### src/rtl/y86_pkg.sv
// Shared Y86-64 encodings: instruction codes, one-hot status codes and control FSM states.
package y86_pkg;

   localparam logic [3:0] I_HALT   = 4'h0;
   localparam logic [3:0] I_NOP    = 4'h1;
   localparam logic [3:0] I_RRMOVQ = 4'h2;
   localparam logic [3:0] I_IRMOVQ = 4'h3;
   localparam logic [3:0] I_RMMOVQ = 4'h4;
   localparam logic [3:0] I_MRMOVQ = 4'h5;
   localparam logic [3:0] I_OPQ    = 4'h6;
   localparam logic [3:0] I_JXX    = 4'h7;
   localparam logic [3:0] I_CALL   = 4'h8;
   localparam logic [3:0] I_RET    = 4'h9;
   localparam logic [3:0] I_PUSHQ  = 4'hA;
   localparam logic [3:0] I_POPQ   = 4'hB;

   localparam logic [3:0] RNONE    = 4'hF;

   // One-hot status, bit order {INS, ADR, HLT, AOK}
   localparam logic [3:0] STAT_AOK = 4'b0001;
   localparam logic [3:0] STAT_HLT = 4'b0010;
   localparam logic [3:0] STAT_ADR = 4'b0100;
   localparam logic [3:0] STAT_INS = 4'b1000;

   localparam logic [1:0] ST_IDLE  = 2'd0;
   localparam logic [1:0] ST_RUN   = 2'd1;
   localparam logic [1:0] ST_DRAIN = 2'd2;
   localparam logic [1:0] ST_HALT  = 2'd3;

endpackage

### src/rtl/hazard_detect.sv
// Combinational pipeline hazard terms: load/use, ret in flight, mispredicted jump.
module hazard_detect
   import y86_pkg::*;
(
   input  logic [3:0] D_icode,
   input  logic [3:0] d_srcA,
   input  logic [3:0] d_srcB,
   input  logic [3:0] E_icode,
   input  logic [3:0] E_dstM,
   input  logic       e_cnd,
   input  logic [3:0] M_icode,
   output logic       lu,
   output logic       ret,
   output logic       mp
);

   logic e_is_load;

   always_comb begin
      e_is_load = (E_icode == I_MRMOVQ) || (E_icode == I_POPQ);
      lu  = e_is_load && (E_dstM != RNONE) && ((E_dstM == d_srcA) || (E_dstM == d_srcB));
      ret = (D_icode == I_RET) || (E_icode == I_RET) || (M_icode == I_RET);
      mp  = (E_icode == I_JXX) && !e_cnd;
   end

endmodule

### src/rtl/pipe_ctrl.sv
// Y86-64 pipeline control: hazard stall/bubble generation, run/drain/halt FSM, perf counters.
module pipe_ctrl
   import y86_pkg::*;
#(
   parameter int unsigned CNT_W   = 32,
   parameter int unsigned RSP_REG = 4
) (
   input  logic             clk,
   input  logic             rst,
   input  logic             start,
   input  logic [3:0]       D_icode,
   input  logic [3:0]       d_srcA,
   input  logic [3:0]       d_srcB,
   input  logic [3:0]       E_icode,
   input  logic [3:0]       E_dstM,
   input  logic             e_cnd,
   input  logic [3:0]       M_icode,
   input  logic [3:0]       m_stat,
   input  logic [3:0]       W_stat,
   output logic             F_stall,
   output logic             D_stall,
   output logic             D_bubble,
   output logic             E_bubble,
   output logic             M_bubble,
   output logic             W_stall,
   output logic [3:0]       stat,
   output logic             running,
   output logic [CNT_W-1:0] cyc_cnt,
   output logic [CNT_W-1:0] stall_cnt,
   output logic [CNT_W-1:0] mispred_cnt,
   output logic [CNT_W-1:0] ret_cnt
);

   localparam logic [CNT_W-1:0] CNT_MAX = {CNT_W{1'b1}};

   logic       lu, ret, mp;
   logic [1:0] state_q, state_d;
   logic [3:0] stat_q, stat_d;
   logic       m_bad, w_bad, ret_bub;

   hazard_detect u_hazard (
      .D_icode (D_icode),
      .d_srcA  (d_srcA),
      .d_srcB  (d_srcB),
      .E_icode (E_icode),
      .E_dstM  (E_dstM),
      .e_cnd   (e_cnd),
      .M_icode (M_icode),
      .lu      (lu),
      .ret     (ret),
      .mp      (mp)
   );

   always_comb begin
      m_bad   = (m_stat != STAT_AOK);
      w_bad   = (W_stat != STAT_AOK);
      ret_bub = ret && !lu;
      running = (state_q == ST_RUN) || (state_q == ST_DRAIN);
      stat    = stat_q;

      // Idle and halt freeze the whole pipe
      F_stall  = 1'b1;
      D_stall  = 1'b1;
      D_bubble = 1'b1;
      E_bubble = 1'b1;
      M_bubble = 1'b1;
      W_stall  = 1'b1;
      if (running) begin
         F_stall  = lu || ret;
         D_stall  = lu;
         D_bubble = mp || ret_bub;
         E_bubble = mp || lu;
         // Once a fault leaves M, nothing younger may touch memory or CCs
         M_bubble = (state_q == ST_DRAIN) || m_bad;
         W_stall  = w_bad;
      end
   end

   always_comb begin
      state_d = state_q;
      stat_d  = stat_q;
      case (state_q)
         ST_IDLE:  if (start) state_d = ST_RUN;
         ST_RUN:   if (m_bad) state_d = ST_DRAIN;
         ST_DRAIN: if (w_bad) begin
            state_d = ST_HALT;
            stat_d  = W_stat;
         end
         default:  state_d = ST_HALT;
      endcase
   end

   always_ff @(posedge clk or posedge rst) begin
      if (rst) begin
         state_q     <= ST_IDLE;
         stat_q      <= STAT_AOK;
         cyc_cnt     <= '0;
         stall_cnt   <= '0;
         mispred_cnt <= '0;
         ret_cnt     <= '0;
      end else begin
         state_q <= state_d;
         stat_q  <= stat_d;
         if (running) begin
            if (cyc_cnt != CNT_MAX)               cyc_cnt     <= cyc_cnt + 1'b1;
            if (lu && stall_cnt != CNT_MAX)       stall_cnt   <= stall_cnt + 1'b1;
            if (mp && mispred_cnt != CNT_MAX)     mispred_cnt <= mispred_cnt + 1'b1;
            if (ret_bub && ret_cnt != CNT_MAX)    ret_cnt     <= ret_cnt + 1'b1;
         end
      end
   end

endmodule

### config.mk
export PLATFORM = asap7
export DESIGN_NAME = pipe_ctrl
export DESIGN_NICKNAME = d
export VERILOG_FILES = /design/src/rtl/y86_pkg.sv /design/src/rtl/hazard_detect.sv /design/src/rtl/pipe_ctrl.sv
export SDC_FILE = /design/constraint.sdc
export NUM_CORES = 1
export LEC_CHECK = 0
export ABC_AREA = 1
export BUFFER_PORTS_ARGS = -buffer_cell BUFx2_ASAP7_75t_R
export CAP_MARGIN = 0
export CORE_MARGIN = 1.5
export CORE_UTILIZATION = 37
export CORNER = WC
export DETAILED_ROUTE_END_ITERATION = 7
export PLACE_DENSITY = 0.7
export RECOVER_POWER = 25
export SYNTH_ARGS = -nofsm -noshare
export SYNTH_HDL_FRONTEND = slang
export SYNTH_SLANG_ARGS = --single-unit
### constraint.sdc
# times in ps, capacitances in fF
create_clock -name clk -period 1290 [get_ports clk]
set_input_delay 193.5 -clock clk [delete_from_list [all_inputs] [get_ports clk]]
set_output_delay 193.5 -clock clk [all_outputs]
set_load 2 [all_outputs]
==> key figures, run 1 <==
Setup path
  • Critical path arrival: ~610 ps
  • Crit Path Category: flip-flop to output pin
  • CP Capture Type: output pin
  • Crit Path Max Fanout: 37
  • Startpoint types: flip-flop
  • Req. time, crit path: 1097 ps

Place
  • Hpwl dp: 2483 µm
  • Placed Area: 163.9 µm²
  • # port buffers: 174
  • Placer congestion estimate: 0.5701
  • DP Worst Slack: 491.7 ps

Power and ir drop
  • Power Dens Cells: between 1000 and 1500 nW/µm²
  • Clock power share: 0.480
  • Leak: 1.892 µW
  • Net Sw Frac: 0.3204
  • Internal Power: 133.4 µW
  • Sequential fraction of design power: 0.363
  • Part of the power in combinational logic: 0.156
  • Reported net switching power: 63.80 µW
  • Worst vdd ir: approximately 0.63 mV

Global route
  • Vias in the first global route: 9490
  • First-pass GRT wire length: 4913 µm
  • GRT overflow: 0
  • Tot GR Track Use: 0.07501
  • Pin count of the biggest net entering global routing: approximately 70

Finish
  • Layout area overhead: 18.27%
  • # diodes: 0
  • Finished Cell Area: 168.8 µm²
  • Fin nets: ~1500
  • Ratio of cells with drive above 1 in the final layout: 0.2559

Synthesis
  • FF+latch count, synth: 134
  • Register area share after synthesis: 0.3560
  • Syn avg cell area: about 0.13 µm²
  • Syn Inst Count: 1111
  • Top FF cell, synth: DFFASRHQNx1
  • Synth cell count leaders: 192 x INVx1, 190 x NOR2x1, 140 x NAND2x1
  • Post-Syn Area: approximately 140 µm²
  • Number of warnings issued by yosys: 1
  • Post-synth top area share: 0.3560
  • Synth area leaders: DFFASRHQNx1 36%, NOR2x1 12%, XOR2x2 9.9%
  • Library cells used by synthesis: 31
  • Cell with the most instances after synthesis: INVx1
  • Post-synth ARST share: 1.000
  • Synth area leader: DFFASRHQNx1

Die
  • Row count: 72
  • Die W: 22.64 µm
  • Placeable Area: 381.1 µm²
  • Die H: 22.64 µm
  • Initial Utilization: 0.3745
  • Die Area: 512.5 µm²
  • Ports: roughly 180

Timing
  • Setup-failing EPs final: 0
  • Layout Skew: 8.146 ps
  • Slew margin rel.: -0.6150
  • Tmin final: about 800 ps
  • RSZ-0062 raised after global routing: no
  • F_max: 1.246 GHz
  • Final Hold Fails: 0
  • Pins Over Slew Limit: 109
  • Tcrit/Tclk final: 0.6222
  • TNS Setup: 0 ps
  • PnR worst setup slack: a little under 500 ps
  • Worst-Margin Slew: 516.8 ps

Status
  • Failing checks: slew limit
  • Status: finished, violations left

Clocking
  • Hold-fix buffers, CTS: 0
  • Worst-Skew Late Latency: around 130 ps
  • Post-CTS sizing: 0
  • H-tree Lvls: 4
  • Clk slew on worst S/H paths: around 24 ps
  • CTS tree: built
  • Clock buffer depth: 2
  • Clock Sinks: 134
  • Setup repair bufs after CTS: 0
  • Total CTS buffers: 17
  • Clock root buffer master: BUFx4

Detailed routing
  • Post-route ant nets: 0
  • Iteration-0 DRC count of the detailed router: 93
  • Drt first pass iters: 4
  • Vias per cell: around 6.4
  • Final wirelength: 3126 µm
  • Wire per inst: roughly 2 µm
  • Post-route DRC: 0
  • Vias: between 10000 and 15000

Run
  • Maxcap violations: 0

Worst hold path
  • Worst min path class: flip-flop to flip-flop
==> kinds of logic after synthesis <==
group / share of synthesized area
DFF: 0.3560
xor gates and xnor gates: 0.1012
AOI/OAI and AO/OA: 0.1105
other: 0.0003065
buffers and inverters: 0.07765
and+or+nand+nor: 0.3544
==> sequential cells by signal (all words and copies together), names as in the netlist <==
name         flops
cyc_cnt         32
stall_cnt       32
ret_cnt         32
mispred_cnt     32
state_q          2
stat             4
==> cell usage in the layout (no fill, tap or decap), drive strengths merged <==
| master | instances |
|---|---|
| XOR2 | 88 |
| AO21 | 7 |
| TIEHI | 134 |
| AOI21 | 58 |
| AO31 | 1 |
| NOR2 | 193 |
| INV | 212 |
| NAND2 | 145 |
| NAND3 | 23 |
| OR5 | 1 |
| BUF | 201 |
| NOR3 | 26 |
| OR3 | 5 |
| OR4 | 3 |
| OA21 | 3 |
| AND2 | 44 |
| AND3 | 66 |
| AOI22 | 1 |
| AND4 | 21 |
| DFFASRHQN | 134 |
| OAI21 | 66 |
| XNOR2 | 2 |
==> final cells by class <==
cell class / count / area [µm²]
Multi-Input combinational cell: 753 / 80.77
Clock buffer: 19 / 3.776
Clock inverter: 13 / 1.181
Tap cell: 144 / 4.199
Timing Repair Buffer: 182 / 13.31
Sequential cell: 134 / 50.80
Inverter: 199 / 8.865
Tie cell: 134 / 5.861
Fill cell: 2004 / 212.3
==> path summary, 6_finish.rpt <==
path / from / to / slack, ps / cells past startpoint
setup / recovery: state_q[0] / W_stall / 487 / 7
hold / removal: ret_cnt[31] / ret_cnt[31] / 82 / 1
setup reg to reg: state_q[0] / mispred_cnt[26] / 488 / 12
hold reg to reg: ret_cnt[31] / ret_cnt[31] / 82 / 1
max in group asynchronous: rst / ret_cnt[24] / 675 / 3
min in group asynchronous: rst / stall_cnt[9] / 206 / 2
==> power by group through the flow <==
stage,registers (µW),logic (µW),clock network [µW]
3_5_place_dp,73.8,31.3,0
4_1_cts,72.3,31.4,97.5
3_3_place_gp,73.7,31.1,0
2_1_floorplan,73.7,23.5,0
5_1_grt,72.7,33.1,101
6_report,72.4,31.1,95.7
==> per-layer routing <==
layer | share of wire | track usage | routed length, µm | up-vias
M7 | 0 | 0 | 0 | -
M6 | 0 | 0 | 0 | 0
M5 | 0.035 | 0.02164 | 108 | 0
M4 | 0.096 | 0.03135 | 301 | 110
M3 | 0.47 | 0.1479 | 1482 | 457
M2 | 0.39 | 0.1664 | 1233 | 5597
M1 | - | - | - | 3915
==> stage by stage <==
stage | std cells | utilization | total power, µW | hold WS (ps)
final | 1578 | 0.4429 | 199.1 | 81.89
after global routing | 1578 | 0.4429 | 206.7 | 85.64
after CTS | 1578 | 0.4431 | 201.3 | 81.75
after detailed placement | 1546 | 0.4301 | 105.1 | 81.83
after global placement | 1546 | 0.4301 | 104.8 | 80.90
after floorplan | 1244 | - | 97.19 | 77.99
==> worst max-delay path, cell delays in order, from the launching register on <==
cell and delay, ps:
DFFASRHQNx1 107, INVx1 33, NAND2x1 26, AND2x2 35
BUFx5 84, INVx4 84, NAND2x1 43, BUFx2 42
No activity file was read; power rests on OpenSTA's default activity.
==> run 2: changes to the inputs <==
- clock period: 1290 -> 800 ps (I/O delays scaled with it)
==> key figures, run 2 (synthesis results as in run 1) <==
Timing
  • TNS Setup: 0 ps (unchanged)
  • Pins Over Slew Limit: 137 (was 109)
  • Setup-failing EPs final: 0 (unchanged)
  • Layout Skew: 8.588 ps (was 8.146 ps)
  • Worst hold margin: 24.26 ps (was 81.89 ps)
  • Slew margin rel.: -1.803 (was -0.6150)
  • RSZ-0062 raised after global routing: no (unchanged)
  • Tcrit/Tclk final: 0.8617
  • Worst-Margin Slew: 897.0 ps (was 516.8 ps)
  • Final Hold Fails: 0 (unchanged)
  • Tmin final: 689.3 ps
  • F_max: 1.451 GHz

Detailed routing
  • Drt first pass iters: 4 (unchanged)
  • Vias: 10190 (was 10080)
  • M2 wire length: 1229 µm (was 1233 µm)
  • Post-route DRC: 0 (unchanged)
  • Wire per inst: 2.016 µm (was 1.981 µm)
  • M3 wire len: 1554 µm (was 1482 µm)
  • M4 Wirelength: 308 µm (was 301 µm)
  • Final wirelength: 3182 µm (was 3126 µm)
  • Vias per cell: 6.457 (was 6.387)
  • Iteration-0 DRC count of the detailed router: 214 (was 93)
  • Post-route ant nets: 0 (unchanged)

Clocking
  • Setup repair bufs after CTS: 0 (unchanged)
  • Worst-Skew Late Latency: 128 ps (was 129 ps)
  • H-tree Lvls: 4 (unchanged)
  • Clock root buffer master: BUFx4 (unchanged)
  • Hold-fix buffers, CTS: 0 (unchanged)
  • Clock Sinks: 134 (unchanged)
  • Clock buffer depth: 2 (unchanged)
  • Post-CTS sizing: 0 (unchanged)
  • CTS tree: built (unchanged)
  • Total CTS buffers: 17 (unchanged)
  • Clk slew on worst S/H paths: 23 ps (was 24 ps)

Die
  • Placeable Area: 381.1 µm² (unchanged)
  • Ports: 175 (unchanged)
  • Die H: 22.64 µm (unchanged)
  • Initial Utilization: 0.3745 (unchanged)
  • Die Area: 512.5 µm² (unchanged)
  • Row count: 72 (unchanged)
  • Die W: 22.64 µm (unchanged)

Setup path
  • Crit Path Category: flip-flop to output pin (unchanged)
  • Req. time, crit path: 680 ps (was 1097 ps)
  • Reg2reg setup slack: 146 ps (was 488 ps)
  • CP Capture Type: output pin (unchanged)
  • Critical path arrival: 569 ps (was 609 ps)
  • Startpoint types: flip-flop (unchanged)
  • Crit Path Max Fanout: 36 (was 37)

Power and ir drop
  • Power Dens Cells: 1935 nW/µm² (was 1180 nW/µm²)
  • Worst vdd ir: 1.051 mV (was 0.6255 mV)
  • Leak: 1.908 µW (was 1.892 µW)
  • Tot Pwr: 327.4 µW (was 199.1 µW)

Status
  • Status: finished, violations left (unchanged)
  • Failing checks: capacitance limit, slew limit (was slew limit)

Finish
  • Layout area overhead: 18.59% (was 18.27%)
  • Fin nets: 1459 (was 1457)
  • Most frequent cells in the layout: 192 x INVx1, 190 x NOR2x1, 181 x BUFx2 (unchanged)
  • Ratio of cells with drive above 1 in the final layout: 0.2559 (unchanged)
  • Final Core Density: 0.4441 (was 0.4429)
  • Finished Cell Area: 169.2 µm² (was 168.8 µm²)
  • Most common cell after layout, fill and taps aside: INVx1 (unchanged)
  • # diodes: 0 (unchanged)

Global route
  • Vias in the first global route: 9522 (was 9490)
  • Tot GR Track Use: 0.07632 (was 0.07501)
  • First-pass GRT wire length: 4984 µm (was 4913 µm)
  • GRT overflow: 0 (unchanged)
  • Pin count of the biggest net entering global routing: 71 (unchanged)

Run
  • Maxcap violations: 1 (was 0)

Place
  • # port buffers: 174 (unchanged)
  • Placed Area: 164.1 µm² (was 163.9 µm²)
  • Placer congestion estimate: 0.5771 (was 0.5701)
  • Hpwl dp: 2508 µm (was 2483 µm)

Worst hold path
  • Worst min path class: input port to flip-flop (was flip-flop to flip-flop)
-- run 2: cell count changes in the layout (fill, tap and decap cells not counted), sizes merged --
| cell | previous run | this run |
|---|---|---|
| INV | 212 | 204 |
| BUF | 201 | 209 |
-- run 2: cell type report --
cell class	count	area, µm²
timing repair buffer	184	13.53
multi-input combinational	753	80.77
fill	1923	211.8
clock inverter	5	0.4082
tie	134	5.861
tap	144	4.199
clock buffer	25	4.782
inverter	199	8.865
sequential	134	50.80
-- run 2: worst paths after layout --
check	startpoint	endpoint	cells past startpoint
worst max-delay path	state_q[0]	D_bubble	7
worst min-delay path	W_stat[0]	stat[0]	2
worst max register to register	cyc_cnt[1]	cyc_cnt[19]	9
worst min register to register	stall_cnt[31]	stall_cnt[31]	1
max in group asynchronous	rst	ret_cnt[20]	3
min in group asynchronous	rst	stall_cnt[7]	2
-- run 2: report_power, final --
part,switching [µW],leakage (µW),internal [µW]
combinational,27.3,1.51,20.7
clock,62.7,0.104,98.3
sequential,5.94,0.292,111
total,95.9,1.91,230
-- run 2: worst max-delay path, cell delays in order, from the launching register on --
cell and delay (ps):
DFFASRHQNx1 108, INVx1 33, NAND2x1 26, AND2x2 44
BUFx5 86, NOR2x1 58, NAND2x1 32, BUFx2 37
-- run 2: per-layer routing --
layer	part of all wire	GRT usage
M2	0.39	0.1699
M3	0.49	0.1559
M4	0.097	0.02628
M5	0.028	0.01992
M6	0	0
M7	0	0
-- run 2: through the flow --
stage	instances	setup slack [ps]
after floorplan	1244	271.4
after global placement	1548	164.8
after detailed placement	1548	151.6
after CTS	1578	105.6
after global routing	1578	53.03
final	1578	110.7
